[config.mk]
export PLATFORM = ihp-sg13g2
export DESIGN_NAME = gci_hub_router_flat
export DESIGN_NICKNAME = d
export VERILOG_FILES = /design/src/rtl/gci_pkg.sv /design/src/rtl/gci_hub_router_if.sv /design/src/rtl/gci_hub_addr_decoder.sv /design/src/rtl/gci_hub_router.sv /design/src/flat_wrapper.sv
export SDC_FILE = /design/constraint.sdc
export NUM_CORES = 1
export LEC_CHECK = 0
export BUFFER_PORTS_ARGS = -buffer_cell sg13g2_buf_4
export CORE_MARGIN = 20
export CORE_UTILIZATION = 45
export DETAILED_ROUTE_END_ITERATION = 8
export PLACE_DENSITY_LB_ADDON = 0.25
export RECOVER_POWER = 100
export SYNTH_ARGS = -nofsm -noshare
export SYNTH_HDL_FRONTEND = slang
export SYNTH_SLANG_ARGS = --single-unit
[constraint.sdc]
create_clock -name iCLOCK -period 16.95 [get_ports iCLOCK]
set_input_delay 1.695 -clock iCLOCK [delete_from_list [all_inputs] [get_ports iCLOCK]]
set_output_delay 1.695 -clock iCLOCK [all_outputs]
set_load 0.02 [all_outputs]
[src/rtl/gci_pkg.sv]
// gci_pkg: shared definitions for the GCI hub router slice.
//   - Router FSM state encoding.
//   - Node count and node-register offsets.
//   - Window-end helper used while building the address map.
package gci_pkg;

  localparam int GCI_NODE_NUM   = 4;
  localparam int GCI_NODE_IDX_W = 2;

  // Register offsets inside each node's local address space.
  localparam logic [31:0] GCI_REG_MEMSIZE  = 32'h0000_0000;
  localparam logic [31:0] GCI_REG_PRIORITY = 32'h0000_0004;
  localparam logic [31:0] GCI_REG_INTFLAG  = 32'h0000_0008;

  // One past the last byte of the 32-bit global space.
  localparam logic [32:0] GCI_ADDR_TOP = 33'h1_0000_0000;

  typedef enum logic [2:0] {
    ST_INIT  = 3'd0,
    ST_BUILD = 3'd1,
    ST_IDLE  = 3'd2,
    ST_ISSUE = 3'd3,
    ST_WAIT  = 3'd4,
    ST_RESP  = 3'd5
  } gci_hub_state_t;

  // base <= 2^32 and size < 2^32, so the sum always fits in 33 bits;
  // anything past the top of the global space is pinned to 2^32 so later
  // bases can never wrap back into valid addresses.
  function automatic logic [32:0] gci_clip_end(input logic [32:0] base,
                                               input logic [31:0] size);
    logic [32:0] sum;
    sum = base + {1'b0, size};
    if (sum > GCI_ADDR_TOP) begin
      return GCI_ADDR_TOP;
    end
    return sum;
  endfunction

endpackage

[src/rtl/gci_hub_router_if.sv]
// gci_hub_router_if: master-side bus plus the four-node fan-out of the router.
//   Signal names are from the router's point of view (i* = into the router).
//   modport slave  : the router itself.
//   modport master : the environment (bus master and the nodes).
interface gci_hub_router_if;
  import gci_pkg::*;

  // Master side
  logic                           iMASTER_REQ;
  logic                           oMASTER_BUSY;
  logic                           iMASTER_RW;
  logic [31:0]                    iMASTER_ADDR;
  logic [31:0]                    iMASTER_DATA;
  logic                           oMASTER_REQ;
  logic                           iMASTER_BUSY;
  logic [31:0]                    oMASTER_DATA;
  logic                           oMASTER_ERR;
  logic                           oREADY;

  // Node side
  logic [GCI_NODE_NUM-1:0]        iNODE_VALID;
  logic [GCI_NODE_NUM-1:0]        iNODEINFO_VALID;
  logic [32*GCI_NODE_NUM-1:0]     iNODEINFO_MEMSIZE;
  logic [GCI_NODE_NUM-1:0]        oNODE_REQ;
  logic [GCI_NODE_NUM-1:0]        iNODE_BUSY;
  logic                           oNODE_RW;
  logic [31:0]                    oNODE_ADDR;
  logic [31:0]                    oNODE_DATA;
  logic [GCI_NODE_NUM-1:0]        iNODE_REQ;
  logic [32*GCI_NODE_NUM-1:0]     iNODE_DATA;

  modport slave (
    input  iMASTER_REQ, iMASTER_RW, iMASTER_ADDR, iMASTER_DATA, iMASTER_BUSY,
    output oMASTER_BUSY, oMASTER_REQ, oMASTER_DATA, oMASTER_ERR, oREADY,
    input  iNODE_VALID, iNODEINFO_VALID, iNODEINFO_MEMSIZE, iNODE_BUSY,
    input  iNODE_REQ, iNODE_DATA,
    output oNODE_REQ, oNODE_RW, oNODE_ADDR, oNODE_DATA
  );

  modport master (
    output iMASTER_REQ, iMASTER_RW, iMASTER_ADDR, iMASTER_DATA, iMASTER_BUSY,
    input  oMASTER_BUSY, oMASTER_REQ, oMASTER_DATA, oMASTER_ERR, oREADY,
    output iNODE_VALID, iNODEINFO_VALID, iNODEINFO_MEMSIZE, iNODE_BUSY,
    output iNODE_REQ, iNODE_DATA,
    input  oNODE_REQ, oNODE_RW, oNODE_ADDR, oNODE_DATA
  );

endinterface

[src/rtl/gci_hub_addr_decoder.sv]
// gci_hub_addr_decoder: combinational global-to-node address decode.
//   base_i  : latched window bases (33 bit, at most 2^32).
//   size_i  : latched effective sizes (0 for absent nodes).
//   addr_i  : global address.
//   hit_o   : some node owns addr_i.
//   owner_o : lowest-index owning node.
//   local_o : addr_i - base(owner).
module gci_hub_addr_decoder
  import gci_pkg::*;
(
  input  logic [GCI_NODE_NUM-1:0][32:0] base_i,
  input  logic [GCI_NODE_NUM-1:0][31:0] size_i,
  input  logic [31:0]                   addr_i,
  output logic                          hit_o,
  output logic [GCI_NODE_IDX_W-1:0]     owner_o,
  output logic [31:0]                   local_o
);

  // Walk from the top index down so the lowest matching node wins.
  // A zero-size window has base == end and can never match.
  always_comb begin
    hit_o   = 1'b0;
    owner_o = '0;
    local_o = '0;
    for (int i = GCI_NODE_NUM - 1; i >= 0; i--) begin
      if (({1'b0, addr_i} >= base_i[i]) &&
          ({2'b00, addr_i} < ({1'b0, base_i[i]} + {2'b00, size_i[i]}))) begin
        hit_o   = 1'b1;
        owner_o = GCI_NODE_IDX_W'(i);
        local_o = addr_i - base_i[i][31:0];
      end
    end
  end

endmodule

[src/rtl/gci_hub_router.sv]
// gci_hub_router: single-outstanding master-to-node router.
//   iCLOCK, iRESET : clock and asynchronous active-high reset.
//   bus            : master request/completion handshake plus per-node
//                    request/completion, size info and broadcast addr/data.
// Builds an address map from the node sizes once all present nodes report
// ready, then forwards each master request to its owning node with a
// node-local address. Unmapped addresses and node timeouts complete with
// UNMAPPED_DATA and an error flag.
module gci_hub_router
  import gci_pkg::*;
#(
  parameter logic [7:0]  TIMEOUT_CYCLE = 8'hFF,
  parameter logic [31:0] UNMAPPED_DATA = 32'hFFFF_FFFF
) (
  input logic             iCLOCK,
  input logic             iRESET,
  gci_hub_router_if.slave bus
);

  gci_hub_state_t                 state_q, state_d;
  logic                           rw_q, rw_d;
  logic [31:0]                    addr_q, addr_d;
  logic [31:0]                    wdata_q, wdata_d;
  logic [GCI_NODE_IDX_W-1:0]      owner_q, owner_d;
  logic [7:0]                     cnt_q, cnt_d;
  logic [31:0]                    rdata_q, rdata_d;
  logic                           err_q, err_d;
  logic [GCI_NODE_NUM-1:0][32:0]  base_q, base_d;
  logic [GCI_NODE_NUM-1:0][31:0]  size_q, size_d;

  logic [GCI_NODE_NUM-1:0][31:0]  memsize;
  logic [GCI_NODE_NUM-1:0][31:0]  node_data;
  logic [GCI_NODE_NUM-1:0][31:0]  size_eff;
  logic [GCI_NODE_NUM-1:0][32:0]  base_calc;
  logic                           all_ready;
  logic                           dec_hit;
  logic [GCI_NODE_IDX_W-1:0]      dec_owner;
  logic [31:0]                    dec_local;
  logic [7:0]                     cnt_nxt;
  logic [GCI_NODE_NUM-1:0]        node_req;

  assign memsize   = bus.iNODEINFO_MEMSIZE;
  assign node_data = bus.iNODE_DATA;

  // Absent nodes contribute nothing to the map regardless of reported size.
  assign all_ready = &(~bus.iNODE_VALID | bus.iNODEINFO_VALID);

  always_comb begin
    logic [32:0] acc;
    acc = '0;
    for (int i = 0; i < GCI_NODE_NUM; i++) begin
      size_eff[i]  = bus.iNODE_VALID[i] ? memsize[i] : 32'h0;
      base_calc[i] = acc;
      acc          = gci_clip_end(acc, size_eff[i]);
    end
  end

  gci_hub_addr_decoder u_dec (
    .base_i  (base_q),
    .size_i  (size_q),
    .addr_i  (bus.iMASTER_ADDR),
    .hit_o   (dec_hit),
    .owner_o (dec_owner),
    .local_o (dec_local)
  );

  assign cnt_nxt = cnt_q + 8'd1;

  always_comb begin
    state_d = state_q;
    rw_d    = rw_q;
    addr_d  = addr_q;
    wdata_d = wdata_q;
    owner_d = owner_q;
    cnt_d   = cnt_q;
    rdata_d = rdata_q;
    err_d   = err_q;
    base_d  = base_q;
    size_d  = size_q;
    unique case (state_q)
      ST_INIT: begin
        if (all_ready) state_d = ST_BUILD;
      end
      ST_BUILD: begin
        base_d  = base_calc;
        size_d  = size_eff;
        state_d = ST_IDLE;
      end
      ST_IDLE: begin
        if (bus.iMASTER_REQ) begin
          rw_d    = bus.iMASTER_RW;
          addr_d  = dec_local;
          wdata_d = bus.iMASTER_RW ? bus.iMASTER_DATA : 32'h0;
          owner_d = dec_owner;
          if (dec_hit) begin
            state_d = ST_ISSUE;
          end else begin
            rdata_d = UNMAPPED_DATA;
            err_d   = 1'b1;
            state_d = ST_RESP;
          end
        end
      end
      ST_ISSUE: begin
        if (!bus.iNODE_BUSY[owner_q]) begin
          cnt_d   = 8'd0;
          state_d = ST_WAIT;
        end
      end
      ST_WAIT: begin
        // Completion is checked first so it beats a same-cycle timeout.
        if (bus.iNODE_REQ[owner_q]) begin
          rdata_d = node_data[owner_q];
          err_d   = 1'b0;
          state_d = ST_RESP;
        end else if (cnt_nxt == TIMEOUT_CYCLE) begin
          rdata_d = UNMAPPED_DATA;
          err_d   = 1'b1;
          state_d = ST_RESP;
        end else begin
          cnt_d = cnt_nxt;
        end
      end
      ST_RESP: begin
        if (!bus.iMASTER_BUSY) state_d = ST_IDLE;
      end
      default: state_d = ST_INIT;
    endcase
  end

  // Request to the owner only in a cycle where it can take it.
  always_comb begin
    node_req = '0;
    if ((state_q == ST_ISSUE) && !bus.iNODE_BUSY[owner_q]) node_req[owner_q] = 1'b1;
  end

  always_ff @(posedge iCLOCK or posedge iRESET) begin
    if (iRESET) begin
      state_q <= ST_INIT;
      rw_q    <= 1'b0;
      addr_q  <= '0;
      wdata_q <= '0;
      owner_q <= '0;
      cnt_q   <= '0;
      rdata_q <= '0;
      err_q   <= 1'b0;
      base_q  <= '0;
      size_q  <= '0;
    end else begin
      state_q <= state_d;
      rw_q    <= rw_d;
      addr_q  <= addr_d;
      wdata_q <= wdata_d;
      owner_q <= owner_d;
      cnt_q   <= cnt_d;
      rdata_q <= rdata_d;
      err_q   <= err_d;
      base_q  <= base_d;
      size_q  <= size_d;
    end
  end

  assign bus.oMASTER_BUSY = (state_q != ST_IDLE);
  assign bus.oREADY       = (state_q == ST_IDLE);
  assign bus.oMASTER_REQ  = (state_q == ST_RESP);
  assign bus.oMASTER_ERR  = (state_q == ST_RESP) && err_q;
  assign bus.oMASTER_DATA = rdata_q;
  assign bus.oNODE_REQ    = node_req;
  assign bus.oNODE_RW     = rw_q;
  assign bus.oNODE_ADDR   = addr_q;
  assign bus.oNODE_DATA   = wdata_q;

endmodule

[src/flat_wrapper.sv]
// flat-port wrapper written by rule: the top's interface ports become plain ports
module gci_hub_router_flat import gci_pkg::*;
#(
  parameter logic [7:0]  TIMEOUT_CYCLE = 8'hFF,
  parameter logic [31:0] UNMAPPED_DATA = 32'hFFFF_FFFF
)
  (iCLOCK, iRESET, bus_iMASTER_REQ, bus_iMASTER_RW, bus_iMASTER_ADDR, bus_iMASTER_DATA, bus_iMASTER_BUSY, bus_oMASTER_BUSY, bus_oMASTER_REQ, bus_oMASTER_DATA, bus_oMASTER_ERR, bus_oREADY, bus_iNODE_VALID, bus_iNODEINFO_VALID, bus_iNODEINFO_MEMSIZE, bus_iNODE_BUSY, bus_iNODE_REQ, bus_iNODE_DATA, bus_oNODE_REQ, bus_oNODE_RW, bus_oNODE_ADDR, bus_oNODE_DATA);
  gci_hub_router_if bus_i ();
  input logic iCLOCK;
  input logic iRESET;
  input wire logic [$bits(bus_i.iMASTER_REQ)-1:0] bus_iMASTER_REQ;
  input wire logic [$bits(bus_i.iMASTER_RW)-1:0] bus_iMASTER_RW;
  input wire logic [$bits(bus_i.iMASTER_ADDR)-1:0] bus_iMASTER_ADDR;
  input wire logic [$bits(bus_i.iMASTER_DATA)-1:0] bus_iMASTER_DATA;
  input wire logic [$bits(bus_i.iMASTER_BUSY)-1:0] bus_iMASTER_BUSY;
  output wire logic [$bits(bus_i.oMASTER_BUSY)-1:0] bus_oMASTER_BUSY;
  output wire logic [$bits(bus_i.oMASTER_REQ)-1:0] bus_oMASTER_REQ;
  output wire logic [$bits(bus_i.oMASTER_DATA)-1:0] bus_oMASTER_DATA;
  output wire logic [$bits(bus_i.oMASTER_ERR)-1:0] bus_oMASTER_ERR;
  output wire logic [$bits(bus_i.oREADY)-1:0] bus_oREADY;
  input wire logic [$bits(bus_i.iNODE_VALID)-1:0] bus_iNODE_VALID;
  input wire logic [$bits(bus_i.iNODEINFO_VALID)-1:0] bus_iNODEINFO_VALID;
  input wire logic [$bits(bus_i.iNODEINFO_MEMSIZE)-1:0] bus_iNODEINFO_MEMSIZE;
  input wire logic [$bits(bus_i.iNODE_BUSY)-1:0] bus_iNODE_BUSY;
  input wire logic [$bits(bus_i.iNODE_REQ)-1:0] bus_iNODE_REQ;
  input wire logic [$bits(bus_i.iNODE_DATA)-1:0] bus_iNODE_DATA;
  output wire logic [$bits(bus_i.oNODE_REQ)-1:0] bus_oNODE_REQ;
  output wire logic [$bits(bus_i.oNODE_RW)-1:0] bus_oNODE_RW;
  output wire logic [$bits(bus_i.oNODE_ADDR)-1:0] bus_oNODE_ADDR;
  output wire logic [$bits(bus_i.oNODE_DATA)-1:0] bus_oNODE_DATA;
  assign bus_i.iMASTER_REQ = bus_iMASTER_REQ;
  assign bus_i.iMASTER_RW = bus_iMASTER_RW;
  assign bus_i.iMASTER_ADDR = bus_iMASTER_ADDR;
  assign bus_i.iMASTER_DATA = bus_iMASTER_DATA;
  assign bus_i.iMASTER_BUSY = bus_iMASTER_BUSY;
  assign bus_oMASTER_BUSY = bus_i.oMASTER_BUSY;
  assign bus_oMASTER_REQ = bus_i.oMASTER_REQ;
  assign bus_oMASTER_DATA = bus_i.oMASTER_DATA;
  assign bus_oMASTER_ERR = bus_i.oMASTER_ERR;
  assign bus_oREADY = bus_i.oREADY;
  assign bus_i.iNODE_VALID = bus_iNODE_VALID;
  assign bus_i.iNODEINFO_VALID = bus_iNODEINFO_VALID;
  assign bus_i.iNODEINFO_MEMSIZE = bus_iNODEINFO_MEMSIZE;
  assign bus_i.iNODE_BUSY = bus_iNODE_BUSY;
  assign bus_i.iNODE_REQ = bus_iNODE_REQ;
  assign bus_i.iNODE_DATA = bus_iNODE_DATA;
  assign bus_oNODE_REQ = bus_i.oNODE_REQ;
  assign bus_oNODE_RW = bus_i.oNODE_RW;
  assign bus_oNODE_ADDR = bus_i.oNODE_ADDR;
  assign bus_oNODE_DATA = bus_i.oNODE_DATA;
  gci_hub_router #(.TIMEOUT_CYCLE(TIMEOUT_CYCLE), .UNMAPPED_DATA(UNMAPPED_DATA)) u_core (.iCLOCK(iCLOCK), .iRESET(iRESET), .bus(bus_i));
endmodule
==> flow_summary.json <==
{
  "fin_ws_ns": 9.10,
  "drc": 0,
  "power.switching_mw": 2.06,
  "rows": 96,
  "nets": 5653,
  "start_util_pct": 45.6,
  "p_int_mw": 2.86,
  "cts_buffers": 48,
  "status": "finished clean",
  "fmax_mhz": 127,
  "cts.clk_slew.worst_paths_ns": 0.02,
  "rsz0062_at_grt": "no",
  "cts_buffer_depth": 3,
  "syn_area_um2": 60700,
  "crit_cells": 35,
  "ios": 446,
  "ys_seq_elements": 305,
  "io_buffers": 445,
  "hold_violations": 0,
  "synth_flop_cell": "dfrbpq_1",
  "synth.distinct_cells": 40,
  "tap_cells": 0,
  "num_vias": 34693,
  "yosysWarnings": 1,
  "hp-start": "u_core.size_q[57]",
  "cap_violations": 0,
  "dieArea_um2": 166000,
  "multi_input_area_um2": 38300,
  "use_metal3_pct": 21.9,
  "dr.pass1.iters": 5,
  "avgSynthCellArea_um2": 11.9,
  "insertedDiodeCount": 0,
  "cp-start-kind": "input port",
  "tns_ns": 0,
  "fanout_violations": 0,
  "crit_required_ns": 17.11,
  "hp-class": "reg -> reg",
  "busiest_layer": "Metal2",
  "cpMaxStageDelayCell": "a21oi_1",
  "vdd_drop_max_v": 0.00173,
  "end_kind": "flip-flop",
  "synthCells": 5112,
  "rr_startpoint": "u_core.base_q[99]",
  "fill_cells": 8269,
  "ff2ff_path_depth": 33,
  "critPathKind": "in -> reg",
  "cts_repair_resize_count": 0,
  "first_global_vias": 33962,
  "slew_violations": 0,
  "syn-num-nets": 5453,
  "dp_slack_ns": 9.34,
  "post-route-min-period_ns": 7.85,
  "drtIter0Drc": 1888,
  "slowest_delay_ns": 0.46,
  "routed-wl-metal3_mm": 80.1,
  "seq_area_um2": 14900,
  "cts_tree": "done",
  "routedWlPerCell_um": 29.4,
  "grt_usage_pct": 11.8,
  "critPathMaxFanout": 8,
  "die_x_um": 407,
  "sw_frac_of_total_pct": 41.8,
  "grt_max_degree": 9,
  "p_clk_share_pct": 13.5,
  "hold_depth": 2,
  "cts_setup_buffers": 0,
  "fp.dieH_um": 407,
  "powerDensity_nw_per_um2": 75.0,
  "root_buffer": "buf_16",
  "drtAntennaViolNets": 0,
  "path_delay_family": "compound AO/OA/AOI/OAI gates",
  "drt_wl_total_mm": 156,
  "crit_start": "bus_iNODE_VALID[1]",
  "period_share_pct": 46.3,
  "use_metal2_pct": 25.4,
  "skew_ns": 0.00768,
  "worstMarginPinSlew_ns": 0.581,
  "pwr-share-seq_pct": 33.8,
  "antenna_found_initial": 0,
  "maxSlewHeadroom_pct": 76.8,
  "area_growth_pct": 7.99,
  "grt_util_metal4_pct": 0.172,
  "final-setup-viol-count": 0,
  "dp_hpwl_mm": 132,
  "dr_wl_metal4_mm": 6.32,
  "p_leak_nw": 4500,
  "arrival_ns": 8.01,
  "hold_buffers": 0,
  "cts_sinks": 305,
  "ys_seq_area_share_pct": 24.6,
  "gr-total-overflow": 0,
  "insertion_delay_ns": 0.29,
  "core_um2": 133000,
  "htree_levels": 3,
  "grt_pass1_wl_mm": 234,
  "comb_power_share_pct": 52.6,
  "wl_metal2_mm": 69.7,
  "drive_above_1_share_pct": 7.42,
  "worstPathBufferInverterCount": 6,
  "viasPerCell": 6.53,
  "place_congestion": 0.607,
  "cp_common_cell": "o21ai_1"
}
tightest hold or removal path, delay by kind of cell (launching register included):
family / cells / cell delay, ns
simple gates: 1 / 0.04
compound gates: 1 / 0.04
flops: 1 / 0.17
kinds of logic after synthesis:
family	Yosys count	share of synthesized area (%)
compound gates	1332	22.1
xor+xnor	400	9.56
buf+inv	988	12.4
flops	305	24.6
mux	65	3.06
simple gates	2022	28.3
per-layer routing:
| layer | up-vias | part of all wire, % |
|---|---|---|
| Metal4 | 16 | 4.0 |
| Metal3 | 933 | 51 |
| Metal1 | 17756 | - |
| Metal2 | 15988 | 45 |
| Metal5 | - | 0.11 |
flip-flops by register name (all words and copies together) (netlist names):
| signal | flops |
|---|---|
| u_core.owner_q | 2 |
| u_core.bus.oMASTER_DATA | 32 |
| u_core.base_q | 67 |
| u_core.size_q | 127 |
| u_core.bus.oNODE_RW | 1 |
| u_core.bus.oNODE_ADDR | 32 |
| u_core.bus.oNODE_DATA | 32 |
| u_core.state_q | 3 |
| u_core.err_q | 1 |
| u_core.cnt_q | 8 |
power groups by stage:
stage | Combinational [mW] | Clock [mW] | Sequential (mW)
after global routing | 2.85 | 0.694 | 1.70
after floorplan | 2.18 | 0 | 1.56
final | 2.59 | 0.666 | 1.66
after CTS | 2.61 | 0.666 | 1.67
after global placement | 2.56 | 0 | 1.67
after detailed placement | 2.60 | 0 | 1.68
cells in the final DEF, fill, tap and decap left out:
cell type | Yosys | layout
nand4_1 | 59 | 59
nand2b_1 | 104 | 104
buf_1 | 479 | 493
or3_1 | 27 | 27
nand2_1 | 651 | 652
dlygate4sd2_1 | 2 | 2
nand3b_1 | 25 | 25
nor3_2 | 2 | 1
nor4_2 | 1 | 1
inv_2 | 3 | 3
nor4_1 | 37 | 37
a221oi_1 | 120 | 120
and4_1 | 22 | 22
a21o_1 | 102 | 103
mux4_1 | 34 | 34
inv_1 | 310 | 311
a21oi_1 | 314 | 316
a21o_2 | 2 | 1
nand2_2 | 2 | 1
or2_1 | 83 | 83
xor2_1 | 125 | 125
and3_2 | 1 | 1
and2_1 | 132 | 132
dfrbpq_1 | 305 | 305
a21oi_2 | 6 | 4
nand3_1 | 206 | 206
buf_4 | 57 | 330
o21ai_1 | 638 | 638
mux2_1 | 31 | 31
nor2_2 | 2 | 2
or4_1 | 14 | 14
a22oi_1 | 150 | 150
nor3_1 | 132 | 133
and3_1 | 48 | 48
xnor2_1 | 275 | 275
nor2_1 | 406 | 406
nor2b_1 | 68 | 68
buf_16 | 2 | 50
Yosys cell counts (all sizes together) (104+ instances only):
library cell | number | area, um2
buf | 673 | 5760
nand2 | 653 | 4750
o21ai | 638 | 5790
nor2 | 408 | 2970
a21oi | 320 | 2940
inv | 313 | 1710
dfrbpq | 305 | 14900
xnor2 | 275 | 3990
nand3 | 206 | 1870
a22oi | 150 | 1630
nor3 | 134 | 1230
and2 | 132 | 1200
xor2 | 125 | 1810
a221oi | 120 | 1740
a21o | 104 | 1320
nand2b | 104 | 943
metrics by stage:
stage / util [%] / total power, mW / instances / cell area [um2] / hold slack (ns)
2_1_floorplan: - / 3.74 / 5112 / 60700 / 0.262
3_3_place_gp: 48.2 / 4.24 / 5262 / 64200 / 0.269
3_5_place_dp: 48.2 / 4.27 / 5262 / 64200 / 0.275
4_1_cts: 49.9 / 4.95 / 5313 / 66400 / 0.282
5_1_grt: 49.3 / 5.25 / 5313 / 65600 / 0.296
6_report: 49.3 / 4.92 / 5313 / 65600 / 0.282
final timing paths:
check                                       endpoint  slack, ns
max                               u_core.base_q[105]       9.10
min                                u_core.size_q[57]       0.28
max reg2reg                 u_core.bus.oNODE_ADDR[6]      10.72
min reg2reg                        u_core.size_q[57]       0.28
max in group asynchronous          u_core.size_q[30]      13.07
min in group asynchronous  u_core.bus.oNODE_DATA[29]       2.01
cell type report:
type                       count  share of cell area, %
clock buffer                  50                   3.46
inverter                     313                   2.61
sequential                   305                   22.8
clock inverter                 1                0.00830
multi-input combinational   3819                   58.3
timing repair buffer         825                   12.8
Note: power is estimated with default switching activity, not from simulation.
